**src/rtl/divider_unit_pkg.sv**
```systemverilog
// -----------------------------------------------------------------------------
// divider_unit_pkg
//
// Purpose : Shared definitions for the EX-stage divider. The HiLo packing
//           constants are shared with the multiplier so both producers agree
//           on where the remainder (Hi) and the quotient (Lo) sit in the
//           64-bit HiLo word.
// Contents: DIV_WIDTH       default operand width
//           HI_MSB / LO_MSB HiLo packing: Hi = [HI_MSB:LO_MSB+1], Lo = [LO_MSB:0]
//           div_state_e     divider FSM state encoding
// -----------------------------------------------------------------------------
package divider_unit_pkg;

   localparam int DIV_WIDTH = 32;

   localparam int HI_MSB = 63;
   localparam int LO_MSB = 31;

   typedef enum logic [1:0] {
      IDLE = 2'd0,
      CALC = 2'd1,
      FIX  = 2'd2,
      DONE = 2'd3
   } div_state_e;

endpackage : divider_unit_pkg

```
**src/rtl/divider_unit.sv**
```systemverilog
// -----------------------------------------------------------------------------
// divider_unit
//
// Purpose : Multi-cycle restoring integer divider for DIV / DIVU. Operands are
//           captured on a one-cycle start pulse, one quotient bit is produced
//           per clock, a sign/zero fix-up cycle follows, and the result is
//           presented as {remainder, quotient} for the HiLo register.
//           Latency from the accepting edge to done is WIDTH+1 cycles.
//
// Ports   : clk          clock, rising edge
//           rst          asynchronous active-low reset
//           start        request, sampled only in IDLE or DONE
//           is_signed    1 = DIV, 0 = DIVU (sampled with start)
//           flush        abort the operation in flight; wins over start
//           dataA        dividend (rs)
//           dataB        divisor (rt)
//           busy         high while iterating or fixing up (registered)
//           done         one-cycle pulse when dataOut is updated
//           div_by_zero  last completed operation had a zero divisor
//           dataOut      {remainder, quotient}
// -----------------------------------------------------------------------------
module divider_unit
   import divider_unit_pkg::*;
#(
   parameter int WIDTH = DIV_WIDTH
) (
   input  logic               clk,
   input  logic               rst,
   input  logic               start,
   input  logic               is_signed,
   input  logic               flush,
   input  logic [WIDTH-1:0]   dataA,
   input  logic [WIDTH-1:0]   dataB,
   output logic               busy,
   output logic               done,
   output logic               div_by_zero,
   output logic [2*WIDTH-1:0] dataOut
);

   localparam int CNT_W = (WIDTH > 1) ? $clog2(WIDTH) : 1;
   localparam logic [CNT_W-1:0] LAST_CNT = CNT_W'(WIDTH - 1);

   // ---------------------------------------------------------------------------
   // State
   // ---------------------------------------------------------------------------
   div_state_e         state_q,    state_d;
   logic [CNT_W-1:0]   count_q,    count_d;
   logic [WIDTH-1:0]   rem_q,      rem_d;      // partial remainder
   logic [WIDTH-1:0]   quo_q,      quo_d;      // dividend bits out, quotient bits in
   logic [WIDTH-1:0]   divisor_q,  divisor_d;  // |B|
   logic               neg_quo_q,  neg_quo_d;  // sign(A) != sign(B)
   logic               neg_rem_q,  neg_rem_d;  // sign(A)
   logic               zero_q,     zero_d;     // divisor was zero
   logic               busy_q,     busy_d;
   logic               done_q,     done_d;
   logic               dbz_q,      dbz_d;
   logic [2*WIDTH-1:0] data_out_q, data_out_d;

   // ---------------------------------------------------------------------------
   // Datapath helpers
   // ---------------------------------------------------------------------------
   logic [WIDTH:0]   shifted;   // {rem, next dividend bit}
   logic [WIDTH:0]   trial;     // shifted - |B|, bit WIDTH is the borrow
   logic [WIDTH-1:0] a_mag;
   logic [WIDTH-1:0] b_mag;
   logic             a_neg;
   logic             b_neg;
   logic [WIDTH-1:0] quo_fix;
   logic [WIDTH-1:0] rem_fix;

   always_comb begin
      a_neg = is_signed & dataA[WIDTH-1];
      b_neg = is_signed & dataB[WIDTH-1];
      a_mag = a_neg ? (-dataA) : dataA;
      b_mag = b_neg ? (-dataB) : dataB;
   end

   // Restoring step. The remainder is always below |B|, so when the trial
   // subtraction borrows the shifted value still fits in WIDTH bits.
   always_comb begin
      shifted = {rem_q, quo_q[WIDTH-1]};
      trial   = shifted - {1'b0, divisor_q};
   end

   // Sign fix-up. The most negative dividend over -1 naturally wraps back to
   // itself, which is the required quotient, so no special case is needed.
   // A zero divisor keeps the all-ones quotient of the unsigned iteration;
   // its remainder is |A| with the sign of A, i.e. the original dividend.
   always_comb begin
      rem_fix = neg_rem_q ? (-rem_q) : rem_q;
      if (zero_q) begin
         quo_fix = '1;
      end else begin
         quo_fix = neg_quo_q ? (-quo_q) : quo_q;
      end
   end

   // ---------------------------------------------------------------------------
   // Next-state logic
   // ---------------------------------------------------------------------------
   always_comb begin
      state_d    = state_q;
      count_d    = count_q;
      rem_d      = rem_q;
      quo_d      = quo_q;
      divisor_d  = divisor_q;
      neg_quo_d  = neg_quo_q;
      neg_rem_d  = neg_rem_q;
      zero_d     = zero_q;
      dbz_d      = dbz_q;
      data_out_d = data_out_q;

      unique case (state_q)
         IDLE, DONE: begin
            state_d = IDLE;
            if (start && !flush) begin
               quo_d     = a_mag;
               divisor_d = b_mag;
               rem_d     = '0;
               neg_quo_d = a_neg ^ b_neg;
               neg_rem_d = a_neg;
               zero_d    = (dataB == '0);
               count_d   = '0;
               state_d   = CALC;
            end
         end

         CALC: begin
            if (flush) begin
               count_d = '0;
               state_d = IDLE;
            end else begin
               if (!trial[WIDTH]) begin
                  rem_d = trial[WIDTH-1:0];
               end else begin
                  rem_d = shifted[WIDTH-1:0];
               end
               quo_d = {quo_q[WIDTH-2:0], ~trial[WIDTH]};
               if (count_q == LAST_CNT) begin
                  count_d = '0;
                  state_d = FIX;
               end else begin
                  count_d = count_q + 1'b1;
               end
            end
         end

         FIX: begin
            if (flush) begin
               state_d = IDLE;
            end else begin
               data_out_d = {rem_fix, quo_fix};
               dbz_d      = zero_q;
               state_d    = DONE;
            end
         end

         default: begin
            state_d = IDLE;
            count_d = '0;
         end
      endcase

      // Flags are decoded from the next state and registered, so busy/done
      // come straight from flops with no decode glitches.
      busy_d = (state_d == CALC) || (state_d == FIX);
      done_d = (state_d == DONE);
   end

   // ---------------------------------------------------------------------------
   // Registers
   // ---------------------------------------------------------------------------
   always_ff @(posedge clk or negedge rst) begin
      if (!rst) begin
         state_q    <= IDLE;
         count_q    <= '0;
         rem_q      <= '0;
         quo_q      <= '0;
         divisor_q  <= '0;
         neg_quo_q  <= 1'b0;
         neg_rem_q  <= 1'b0;
         zero_q     <= 1'b0;
         busy_q     <= 1'b0;
         done_q     <= 1'b0;
         dbz_q      <= 1'b0;
         data_out_q <= '0;
      end else begin
         state_q    <= state_d;
         count_q    <= count_d;
         rem_q      <= rem_d;
         quo_q      <= quo_d;
         divisor_q  <= divisor_d;
         neg_quo_q  <= neg_quo_d;
         neg_rem_q  <= neg_rem_d;
         zero_q     <= zero_d;
         busy_q     <= busy_d;
         done_q     <= done_d;
         dbz_q      <= dbz_d;
         data_out_q <= data_out_d;
      end
   end

   assign busy        = busy_q;
   assign done        = done_q;
   assign div_by_zero = dbz_q;
   assign dataOut     = data_out_q;

endmodule : divider_unit

```
**config.mk**
```make
export PLATFORM = ihp-sg13g2
export DESIGN_NAME = divider_unit
export DESIGN_NICKNAME = d
export VERILOG_FILES = /design/src/rtl/divider_unit_pkg.sv /design/src/rtl/divider_unit.sv
export SDC_FILE = /design/constraint.sdc
export NUM_CORES = 1
export LEC_CHECK = 0
export BUFFER_PORTS_ARGS = -buffer_cell sg13g2_buf_1
export CAP_MARGIN = 5
export CORE_MARGIN = 18
export CORE_UTILIZATION = 40
export DETAILED_ROUTE_END_ITERATION = 8
export SYNTH_ARGS = -nofsm -noshare
export SYNTH_HDL_FRONTEND = slang
export SYNTH_SLANG_ARGS = --single-unit
```
**constraint.sdc**
```tcl
create_clock -name clk -period 2.2 [get_ports clk]
set_input_delay 0.44 -clock clk [delete_from_list [all_inputs] [get_ports clk]]
set_output_delay 0.44 -clock clk [all_outputs]
set_load 0.005 [all_outputs]
```
# Word level (Yosys, flattened, before mapping)
# Cells that the tools add are included.
totals:
  elab_cells: 64
  regBits: 173
classes:
  n_mux: 21
  reduce_logical: 11
  addsub: 6
  n_eq_ne: 9
  bitwise_logic: 5
ops:
  columns: ["op", "n"]
  rows:
  - ["$mux W32", 10]
  - ["$neg A32 Y32", 4]
  - ["$pmux W32 S2", 2]
  - ["$sub A33 B32 Y33", 1]
  - ["$logic_not A32 Y1", 1]
  - ["$mux W5", 3]
  - ["$pmux W5 S2", 1]
  - ["$eq A2 B2 Y1 const B", 4]
  - ["$mux W2", 3]
  - ["$pmux W2 S3", 1]
  - ["$reduce_and A2 Y1", 3]
  - ["$add A5 B1 Y5 const B", 1]
  - ["$eq A5 B5 Y1 const B", 1]
  - ["$eq A2 B1 Y1 const B", 2]
  - ["$ne A2 B2 Y1 const B", 2]
  - ["$reduce_and A3 Y1", 1]
  - ["$and A1 B1 Y1", 2]
  - ["$logic_not A2 Y1", 1]
  - ["$not A1 Y1", 2]
  - ["$reduce_bool A2 Y1", 1]
  - ["$reduce_or A2 Y1", 1]
  - ["$logic_and A1 B1 Y1", 1]
  - ["$logic_not A1 Y1", 1]
  - ["$logic_or A1 B1 Y1", 1]
  - ["2 further kinds", 2]

# Logic depth before layout (Yosys ltp)
# Gate-level depths: netlist of run 1.
logic_depth:
  word_depth: 6
  mapped_depth: 16
  ltp_nobuf: 11

# Worst setup path after synthesis of run 1
# OpenSTA, ideal clock, no wires.
synth_timing:
  path_type: "input -> register"
  start: "input port dataB[1]"
  end: "register divisor_q[31]"
  path_buffers: 2
  required_ns: 2.072
  stages: 13
  slack_ns: -0.031
  arrival_time_ns: 2.103
  cell_sequence: "nor4_2 > and4_1 > buf_2 > nand4_1 > nor4_2 > nand3b_1 > buf_4 > nor4_2 > nand3_1 > nor4_2 > nor2b_2 > o21ai_1 > o21ai_1"
synth_via:
  elab_chain_len: 2
synth_lines:
  columns: ["item", "line", "text"]
  rows:
  - ["from (decl)", "divider_unit.sv:33", "input logic [WIDTH-1:0] dataB,"]
  - ["$neg A32 Y32", "divider_unit.sv:75", "b_mag = b_neg ? (-dataB) : dataB;"]
  - ["$mux W32", "divider_unit.sv:75", null]
  - ["to (signal assigned)", "divider_unit.sv:192", "divisor_q <= divisor_d;"]
  - ["to (decl)", "divider_unit.sv:50", "logic [WIDTH-1:0] divisor_q, divisor_d;"]
# No other way between the ends.
# A chain may end at the register's enable or synchronous reset.

# Worst setup path in the final report of run 1
layout_timing:
  start: "register rem_q[4]"
  end: "register data_out_q[51], in the netlist dataOut[51]"
layout_via:
  elab_chain_len: 2
layout_lines:
  columns: ["item", "line", "text"]
  rows:
  - ["from (decl)", "divider_unit.sv:48", "logic [WIDTH-1:0] rem_q, rem_d;"]
  - ["from (signal assigned)", "divider_unit.sv:190", "rem_q <= rem_d;"]
  - ["$neg A32 Y32", "divider_unit.sv:90", "rem_fix = neg_rem_q ? (-rem_q) : rem_q;"]
  - ["$mux W32", "divider_unit.sv:90", null]
  - ["to (signal assigned)", "divider_unit.sv:199", "data_out_q <= data_out_d;"]
  - ["to (decl)", "divider_unit.sv:57", "logic [2*WIDTH-1:0] data_out_q, data_out_d;"]
# No other way between the ends.

==> run summary, run 1 <==
setup violators final: 1
first-pass GRT wire length: 76,000 um
status: finished, violations left
maximum vdd drop: 0.0198 V
Synth top cells by count: o21ai_1 (211), nand2_1 (207), dfrbpq_1 (173)
Worst EP arrival: 2.51 ns
hold_buf cts: 0
Final period util: 1.03
Netlist cell types: 37
global route total overflow: 0
remaining antenna violation count: 0
CTS root buf: buf_8
Reg area: 8500 um^2
Seq/Total Area, Yosys: 0.397
area of the mapped netlist: 21,300 um^2
worst reg-to-reg path cell count: 19
Crit Path Max Fanout: 5
Initial Util: 0.408
Mapped Cells: 1,528
final WL: 50,200 um
Synth Area per Inst: 14.0 um^2
Reg2Reg Setup Slack: -0.06 ns
clock-pin slew on the worst setup and hold paths: 0.03 ns
Synth warnings: 1
hold worst-path end: dataOut[42]
WHS Path Cells: 2
Simple-Gate Fraction of Synth Area: 0.248
mux cell area share after synthesis: 0.00340
Final #Nets: 1,981
DRC violations left: 0
clock skew: 0.00668 ns
ranking of synthesized cells by area: dfrbpq_1 (40%), o21ai_1 (9.0%), xnor2_1 (7.8%)
total power draw: 0.0156 W
pins over their fanout limit: 1
number of synthesized register bits: 173
Clk pwr share: 0.212
max-cap violations: 0
chip width: 267 um
Post-synth top flop: dfrbpq_1
Area Overhead vs Synth: 21.2%
FILL cells: 3,126
DP Worst Slack: -0.477 ns
RePlAce Congestion: 0.537
minimum clock period: 2.26 ns
Die ar.: 71,300 um^2
I/O pin count: 136
Setup crit end kind: flip-flop
Leakage Power: 1780 nW
Fin. Hold Viols: 0
footprint of the multi-input gates: 11,500 um^2
worst hold path startpoint: dataOut[42]
Num CTS Buffers: 49
Core Box Area: 52,300 um^2
Rel. slew slack: 0.822
Slew Limit Fails: 0
Sw Pwr: 0.00526 W
Vert. Die Dim: 267 um
TritonCTS clock tree: done
Int Pwr: 0.0103 W
Switching Share: 0.339
Reg power frac: 0.367
Tot GR Track Use: 0.0889
combinational family with the most area after synthesis: simple AND/OR/NAND/NOR gates
Clock Path Buffers: 3
compound-cell area share of the yosys netlist: 0.159
DRT Pass-1 Iters: 5
top-area cell type share of the netlist area: 0.397
Logic pwr share: 0.421
initial antenna violation count: 0
Tapcell Cnt: 0
CP Launch Type: flip-flop
Post-Syn Nets: 1,597
largest net degree at the start of global routing: 17
RR Endpoint: dataOut[51]
RSZ-0062 raised after global routing: true
hpwl dp: 38,600 um
Worst Setup Slack, final: -0.0640 ns
WS Path Type: flip-flop to flip-flop
xor and xnor area share after synthesis: 0.115
worst-skew pair later-pin latency: 0.38 ns
share of cells above drive strength 1: 0.0868
H-tree levels: 5
DR iter-0 viols: 740
Critical R2R Launch: rem_q[4]
Antenna Cells: 0
setup TNS: -0.0640 ns
vias in the first global route: 11,400
vias per cell: 6.12
Min-Delay Path Class: flip-flop to flip-flop
Cell Pwr Density: 601 nW/um^2
I/O Buffers: 135
crit path from: rem_q[4]
required time at the worst-slack endpoint: 2.45 ns
row count: 60
fmax: 442 MHz
per-cell routed wire length: 26.1 um
Yosys top cell by area: dfrbpq_1
CTS Sinks: 173
failing checks: fanout limit, setup timing
most common cell in the netlist: o21ai_1
via count: 11,800
worst-margin pin slew: 0.445 ns
-- layer usage --
layer   routed length [um]  vias to the layer above  global-route usage
Metal1                   -                     6028                   -
Metal2               25600                     5395               0.214
Metal3               22400                      347               0.146
Metal4                2230                        3             0.00198
Metal5                  19                        -                   0
-- logic make-up after synthesis --
family | Yosys count
mux | 4
buf+inv | 236
simple gates | 592
compound gates | 354
xor+xnor | 169
flops | 173
-- area by class of cell --
type                       instances  area share
multi-input combinational       1119       0.446
sequential                       173       0.328
timing repair buffer             467       0.143
clock buffer                      49      0.0582
inverter                         102      0.0216
clock inverter                    13     0.00274
-- cell usage in the layout, fill, tap and decap left out, types with 28 or more instances in the layout --
cell      netlist  layout
buf_8           1      45
nand2_1       207     203
nor2b_1        30      28
nor4_2         12      33
o21ai_1       211     211
nor2_1         97      95
nor3_1         31      28
nand3_1        37      37
xnor2_1       114     114
xor2_1         55      55
buf_1         110     418
dfrbpq_1      173     162
a22oi_1        33      33
nand2b_1       39      38
buf_2          19      32
a21oi_1        82      78
inv_1         101     113
-- flip-flops by register name (all words and copies together), names as in the netlist, 2 cells and up --
register,cells
count_q,5
dataOut,64
divisor_q,32
quo_q,32
rem_q,32
state_q,2
-- through the flow --
stage | hold WS (ns) | util | instance area [um^2] | std cells
2_1_floorplan | 0.262 | - | 21300 | 1528
3_3_place_gp | 0.269 | 0.447 | 23400 | 1809
3_5_place_dp | 0.275 | 0.447 | 23400 | 1809
4_1_cts | 0.271 | 0.480 | 25100 | 1885
5_1_grt | 0.273 | 0.495 | 25900 | 1923
6_report | 0.276 | 0.495 | 25900 | 1923
-- repair_timing --
| action | 4_1_cts | 5_1_grt |
|---|---|---|
| setup endpoints to repair | 17 | 48 |
| setup buffers | 14 | 41 |
| endpoints found under the hold margin | 0 | 0 |
| pin swaps | 12 | 48 |
| gates resized for setup | 8 | 78 |
-- worst max-delay path, stage by stage, from the launching register on --
cell and delay (ns):
dfrbpq_2 0.20, buf_2 0.10, or3_2 0.18, nor4_2 0.19, nand4_1 0.23, nor4_2 0.20
buf_1 0.11, buf_1 0.06, buf_1 0.07, buf_1 0.07, buf_1 0.07, buf_1 0.08
buf_1 0.08, buf_1 0.08, buf_1 0.07, buf_1 0.06, buf_1 0.06, nor2b_1 0.04
xnor2_1 0.09, o21ai_1 0.08
-- power groups by stage --
stage | Sequential, W | Combinational (W) | Clock, W
after floorplan | 0.00541 | 0.00415 | 0
final | 0.00571 | 0.00655 | 0.00330
after global placement | 0.00570 | 0.00537 | 0
after CTS | 0.00568 | 0.00553 | 0.00333
after global routing | 0.00578 | 0.00719 | 0.00348
after detailed placement | 0.00571 | 0.00547 | 0
-- worst max path at each step --
stage | to
detailed placement | divisor_q[31]
finish | dataOut[51]
global route | dataOut[51]
floorplan | divisor_q[31]
global placement | divisor_q[29]
CTS | divisor_q[30]
Power figures use the tool's default switching activity.
==> inputs of run 2 (changes only) <==
CORE_MARGIN = unset   (was 18)
PLACE_DENSITY = 0.68   (was unset)
==> run 2 against run 1 <==
- the flow finishes with violations (fanout limit)
- final area decreased by 1.8%
- core utilization decreased by 0.87 points
- hold slack about the same
- sequential power about the same
- count of clock-buffer cells in the layout unchanged
- sequential share of layout area increased by 0.58 points
- critical path type unchanged
- critical endpoint is now rem_q[17]
- largest cell class unchanged
- largest power group unchanged
- highest routed layer unchanged
==> run summary, run 2 (synthesis gave the netlist of run 1 again) <==
largest net degree at the start of global routing: 17 (unchanged)
required time at the worst-slack endpoint: 2.43 ns (-0.02 ns)
Reg power frac: 0.380 (+0.013)
CP Capture Point: rem_q[17]
worst-skew pair later-pin latency: 0.38 ns (about the same)
Min-Delay Path Class: flip-flop to flip-flop
setup TNS: 0 ns (+0.0640 ns)
Critical R2R Launch: rem_q[4]
RePlAce Congestion: 0.548 (+2.0%)
first-pass GRT wire length: 74,000 um (-2.7%)
DRC violations left: 0 (unchanged)
setup violators final: 0 (-1)
TritonCTS clock tree: done
Num CTS Buffers: 49 (unchanged)
Sw Pwr: 0.00504 W (-4.2%)
share of cells above drive strength 1: 0.0779 (-0.00898)
Initial Util: 0.408 (unchanged)
Worst Setup Slack, final: 0.0426 ns (+0.107 ns)
max-cap violations: 0 (unchanged)
fmax: 464 MHz (+4.9%)
chip width: 266 um (-0.37%)
Slew Limit Fails: 0 (unchanged)
DP Worst Slack: -0.458 ns (+0.0194 ns)
RR Endpoint: rem_q[17]
crit path from: rem_q[4]
vias in the first global route: 11,500 (+0.17%)
DRT Pass-1 Iters: 5 (unchanged)
per-cell routed wire length: 25.7 um (-1.5%)
worst-margin pin slew: 0.296 ns (-0.149 ns)
fin area: 25,400 um^2 (-1.8%)
maximum vdd drop: 0.0353 V (+78%)
failing checks: fanout limit
Crit Path Max Fanout: 8 (+3)
Clk pwr share: 0.219 (+0.007)
Final period util: 0.981 (-0.0484)
CP Launch Type: flip-flop
DR iter-0 viols: 587 (-21%)
Int Pwr: 0.00997 W (-3.0%)
WS Path Type: flip-flop to flip-flop
Switching Share: 0.336 (-0.00271)
Core Box Area: 52,300 um^2 (unchanged)
I/O pin count: 136 (unchanged)
minimum clock period: 2.16 ns (-0.107 ns)
clock skew: 0.0112 ns (+0.00451 ns)
Most Frequent Cell on Critical Path: a21oi_2
critical path's largest stage delay: 0.23 ns (about the same)
Die ar.: 70,700 um^2 (-0.75%)
I/O Buffers: 135 (unchanged)
pins over their fanout limit: 1 (unchanged)
Final #Nets: 1,933 (-2.4%)
hold_buf cts: 0 (unchanged)
vias per cell: 6.09 (-0.46%)
Logic pwr share: 0.401 (-0.020)
clock-pin slew on the worst setup and hold paths: 0.03 ns (about the same)
CP Cell Sequence: buf_2, nand2b_2, a21oi_2, o21ai_1, a221oi_1, a21oi_2, or3_1, a221oi_1, a21oi_2, buf_2, buf_4, nor4_2, xnor2_1, o21ai_1
Antenna Cells: 0 (unchanged)
CTS Sinks: 173 (unchanged)
Fin. Hold Viols: 0 (unchanged)
global route total overflow: 0 (unchanged)
Tot GR Track Use: 0.0877 (-0.00115)
status: finished, violations left
Leakage Power: 1800 nW (+1.2%)
final WL: 48,200 um (-4.0%)
FILL cells: 3,156 (+0.96%)
via count: 11,400 (-2.9%)
worst reg-to-reg path cell count: 14 (-5)
hpwl dp: 37,500 um (-2.7%)
CTS root buf: buf_8
Reg2Reg Setup Slack: 0.04 ns (+0.11 ns)
Clock Path Buffers: 3 (unchanged)
Worst EP arrival: 2.39 ns (-0.12 ns)
Rel. slew slack: 0.882 (+0.0595)
Worst path slowest cell: a221oi_1
Vert. Die Dim: 266 um (-0.37%)
Area Overhead vs Synth: 19.1%
Setup crit end kind: flip-flop
remaining antenna violation count: 0 (unchanged)
Core Util, Final: 0.486 (-0.00875)
RSZ-0062 raised after global routing: true
Cell Pwr Density: 591 nW/um^2 (-1.7%)
max reg flops: 64 (unchanged)
commonest cells after routing, fill and taps aside: buf_1 (385), o21ai_1 (211), nand2_1 (206), dfrbpq_1 (163), xnor2_1 (114)
Tapcell Cnt: 0 (unchanged)
worst hold path startpoint: dataOut[50]
most common cell after layout, fill and taps aside: buf_1
initial antenna violation count: 0 (unchanged)
H-tree levels: 5 (unchanged)
row count: 60 (unchanged)
Area after DPL: 23,200 um^2 (-0.75%)
run 2: changes by cell type in the layout (fill, tap and decap cells not counted), sizes merged:
cell / delta
buf: -48
run 2: power by group through the flow:
stage / Clock [W] / Combinational (W) / Sequential, W
finish: 0.00329 / 0.00602 / 0.00571
global route: 0.00347 / 0.00660 / 0.00579
CTS: 0.00332 / 0.00541 / 0.00569
detailed placement: 0 / 0.00537 / 0.00572
global placement: 0 / 0.00528 / 0.00570
floorplan: 0 / 0.00415 / 0.00541
run 2: worst min-delay path by stage:
stage,to,slack [ns],cells past startpoint
2_1_floorplan,count_q[3],0.26,2
3_3_place_gp,dataOut[43],0.27,2
4_1_cts,divisor_q[21],0.27,3
5_1_grt,dataOut[33],0.29,2
6_report,dataOut[50],0.28,2
3_5_place_dp,dataOut[50],0.27,2
run 2: timing repair:
item	4_1_cts	5_1_grt
resized for setup	2	65
setup buffers	3	25
pin swaps	8	40
setup endpoints to repair	6	42
endpoints found under the hold margin	0	0
run 2: layout make-up:
class / instances / area, um^2 / area share
Clock inverter: 13 / 70.8 / 0.00278
Inverter: 102 / 559 / 0.0220
Timing Repair Buffer: 419 / 3270 / 0.129
Multi-Input combinational cell: 1119 / 11500 / 0.453
Sequential cell: 173 / 8490 / 0.334
Clock buffer: 49 / 1500 / 0.0592
run 2: critical path: cells and delay by family, from the launching register on:
family                 cells  cell delay, ns
AO/OA/AOI/OAI              7            0.94
XOR/XNOR                   1            0.12
buffers and inverters      3            0.29
flip-flops                 1            0.19
AND/OR/NAND/NOR            3            0.45
run 2: stage by stage:
| step | hold WS [ns] | total power, W | std cells |
|---|---|---|---|
| CTS | 0.274 | 0.0144 | 1852 |
| global placement | 0.270 | 0.0110 | 1787 |
| floorplan | 0.262 | 0.00955 | 1528 |
| detailed placement | 0.274 | 0.0111 | 1787 |
| global route | 0.290 | 0.0159 | 1875 |
| finish | 0.276 | 0.0150 | 1875 |
run 2: layer usage:
metal   track usage  routed length [um]  up-vias
Metal4      0.00280                1930        6
Metal1            -                   -     5933
Metal5            0                  32        -
Metal3        0.145               21500      301
Metal2        0.209               24800     5186
==> inputs of run 3 (changes only) <==
CORE_MARGIN = 20   (was unset)
RECOVER_POWER = 25   (was unset)
==> run 3 against run 2 <==
- the flow finishes with violations (fanout limit, setup timing)
- global-route usage decreased by 0.24 points
- sequential share of layout area is 0.15 points lower
- worst setup slack got worse by 0.063 ns
- die area increased by 3.8%
- power grew 1.2%
- cell count rose by 0.75%
- final area rose by 0.44%
- routed wire length grew 1.3%
- first-iteration DRC count shrank 9.4%
- register-to-register slack improved by 0.04 ns
- largest cell class unchanged
==> run summary, run 3 (synthesis gave the netlist of run 1 again) <==
non-filler cells, final: 1,889 (+0.75%)
TritonCTS clock tree: done
vias in the first global route: 11,300 (-1.3%)
minimum clock period: 2.22 ns (+0.0628 ns)
Initial Util: 0.408 (unchanged)
status: finished, violations left
RSZ-0062 raised after global routing: true
Vert. Die Dim: 271 um (+1.9%)
vias per cell: 6.09 (-0.12%)
pins over their fanout limit: 1 (unchanged)
RePlAce Congestion: 0.532 (-3.0%)
DR iter-0 viols: 532 (-9.4%)
Most Frequent Cell on Critical Path: nor4_2
remaining antenna violation count: 0 (unchanged)
via count: 11,500 (+0.63%)
first-pass GRT wire length: 74,400 um (+0.56%)
I/O pin count: 136 (unchanged)
CTS Sinks: 173 (unchanged)
chip width: 271 um (+1.9%)
Leakage Power: 1800 nW (-0.13%)
required time at the worst-slack endpoint: 2.45 ns (+0.02 ns)
DRC violations left: 0 (unchanged)
most common cell after layout, fill and taps aside: buf_1
largest net degree at the start of global routing: 17 (unchanged)
H-tree levels: 5 (unchanged)
row count: 60 (unchanged)
Tot GR Track Use: 0.0854 (-0.00236)
Antenna Cells: 0 (unchanged)
Num CTS Buffers: 49 (unchanged)
Core Box Area: 52,300 um^2 (unchanged)
hpwl dp: 38,200 um (+1.9%)
Tapcell Cnt: 0 (unchanged)
Final #Nets: 1,947 (+0.72%)
Worst Setup Slack, final: -0.0202 ns (-0.0628 ns)
initial antenna violation count: 0 (unchanged)
failing checks: fanout limit, setup timing
clock skew: 0.0132 ns (+0.00197 ns)
Min-Delay Path Class: flip-flop to flip-flop
global route total overflow: 0 (unchanged)
worst-margin pin slew: 0.473 ns (+0.177 ns)
Slew Limit Fails: 0 (unchanged)
Fin. Hold Viols: 0 (unchanged)
Rel. slew slack: 0.811 (-0.0706)
Cell Pwr Density: 595 nW/um^2 (+0.74%)
maximum vdd drop: 0.0201 V (-43%)
setup violators final: 3 (+3)
max reg flops: 64 (unchanged)
Die ar.: 73,400 um^2 (+3.8%)
Final period util: 1.01 (+0.0285)
Reg2Reg Setup Slack: 0.08 ns (+0.04 ns)
Clock Path Buffers: 3 (unchanged)
share of cells above drive strength 1: 0.0741 (-0.00375)
final WL: 48,800 um (+1.3%)
I/O Buffers: 135 (unchanged)
commonest cells after routing, fill and taps aside: buf_1 (399), o21ai_1 (211), nand2_1 (205), dfrbpq_1 (164)
placed insts: 1,786 (-0.056%)
CP Launch Type: input port
DP Worst Slack: -0.518 ns (-0.0606 ns)
critical path's largest stage delay: 0.22 ns (about the same)
clock-pin slew on the worst setup and hold paths: 0.03 ns (about the same)
Worst EP arrival: 2.47 ns (+0.08 ns)
DRT Pass-1 Iters: 4 (-1)
Setup crit end kind: flip-flop
Worst path slowest cell: nor4_2
Crit Path Max Fanout: 2 (-6)
Area Overhead vs Synth: 19.6%
max-cap violations: 0 (unchanged)
fmax: 450 MHz (-2.8%)
worst-skew pair later-pin latency: 0.38 ns (about the same)
per-cell routed wire length: 25.9 um (+0.52%)
WS Path Type: input port to flip-flop
CTS root buf: buf_8
CP Cell Sequence: buf_16, nor4_2, buf_2, and4_1, nand4_1, nor4_2, buf_2, nand3b_1, nor4_2, nand3_1, nor4_2, nor2b_2, buf_1, a21o_1
-- run 3: cell types whose count changed in the layout (fill, tap and decap cells not counted), sizes merged --
cell / before / now
buf: 468 / 482
-- run 3: cell type report --
type,instances,area [um^2]
fill,3131,26700
sequential,173,8490
timing repair buffer,433,3440
inverter,102,557
multi-input combinational,1119,11500
clock buffer,49,1500
clock inverter,13,70.8
-- run 3: path summary, 6_finish.rpt --
check                            start  depth (start not counted)     endpoint
setup / recovery              dataB[0]                         14       zero_q
hold / removal             dataOut[47]                          2  dataOut[47]
setup reg to reg             quo_q[31]                         15    rem_q[26]
hold reg to reg            dataOut[47]                          2  dataOut[47]
max in group asynchronous          rst                          4  dataOut[24]
min in group asynchronous          rst                          1    rem_q[17]
-- run 3: routing by layer --
metal | global-route usage | vias up | wire (um)
Metal1 | - | 5971 | -
Metal2 | 0.205 | 5185 | 24700
Metal3 | 0.140 | 340 | 21900
Metal4 | 0.00395 | 2 | 2200
Metal5 | 0 | - | 36
-- run 3: power by group --
group | switching, W | total [W] | internal [W]
clock | 0.00111 | 0.00329 | 0.00218
combinational | 0.00347 | 0.00620 | 0.00273
sequential | 0.000521 | 0.00570 | 0.00518
total | 0.00510 | 0.0152 | 0.0101
-- run 3: stage by stage --
stage	hold WS, ns	power (W)	area (um^2)	utilization	TNS (ns)
final	0.277	0.0152	25500	0.488	-0.0324
after detailed placement	0.274	0.0112	23300	0.446	-4.77
after global routing	0.287	0.0160	25500	0.488	-1.29
after CTS	0.277	0.0146	24900	0.477	-0.0702
after global placement	0.269	0.0111	23300	0.446	-4.74
after floorplan	0.262	0.00955	21300	-	-0.0298
-- run 3: what timing repair did --
action                     CTS  global route
resized for setup            8            52
setup buffers                2            39
hold buffers                 0             0
setup endpoints to repair    5            46
pin swaps                    9            36
-- run 3: critical path, delay by kind of cell --
family	cells	cell delay, ns
simple gates	9	1.52
buf+inv	4	0.42
compound gates	1	0.09
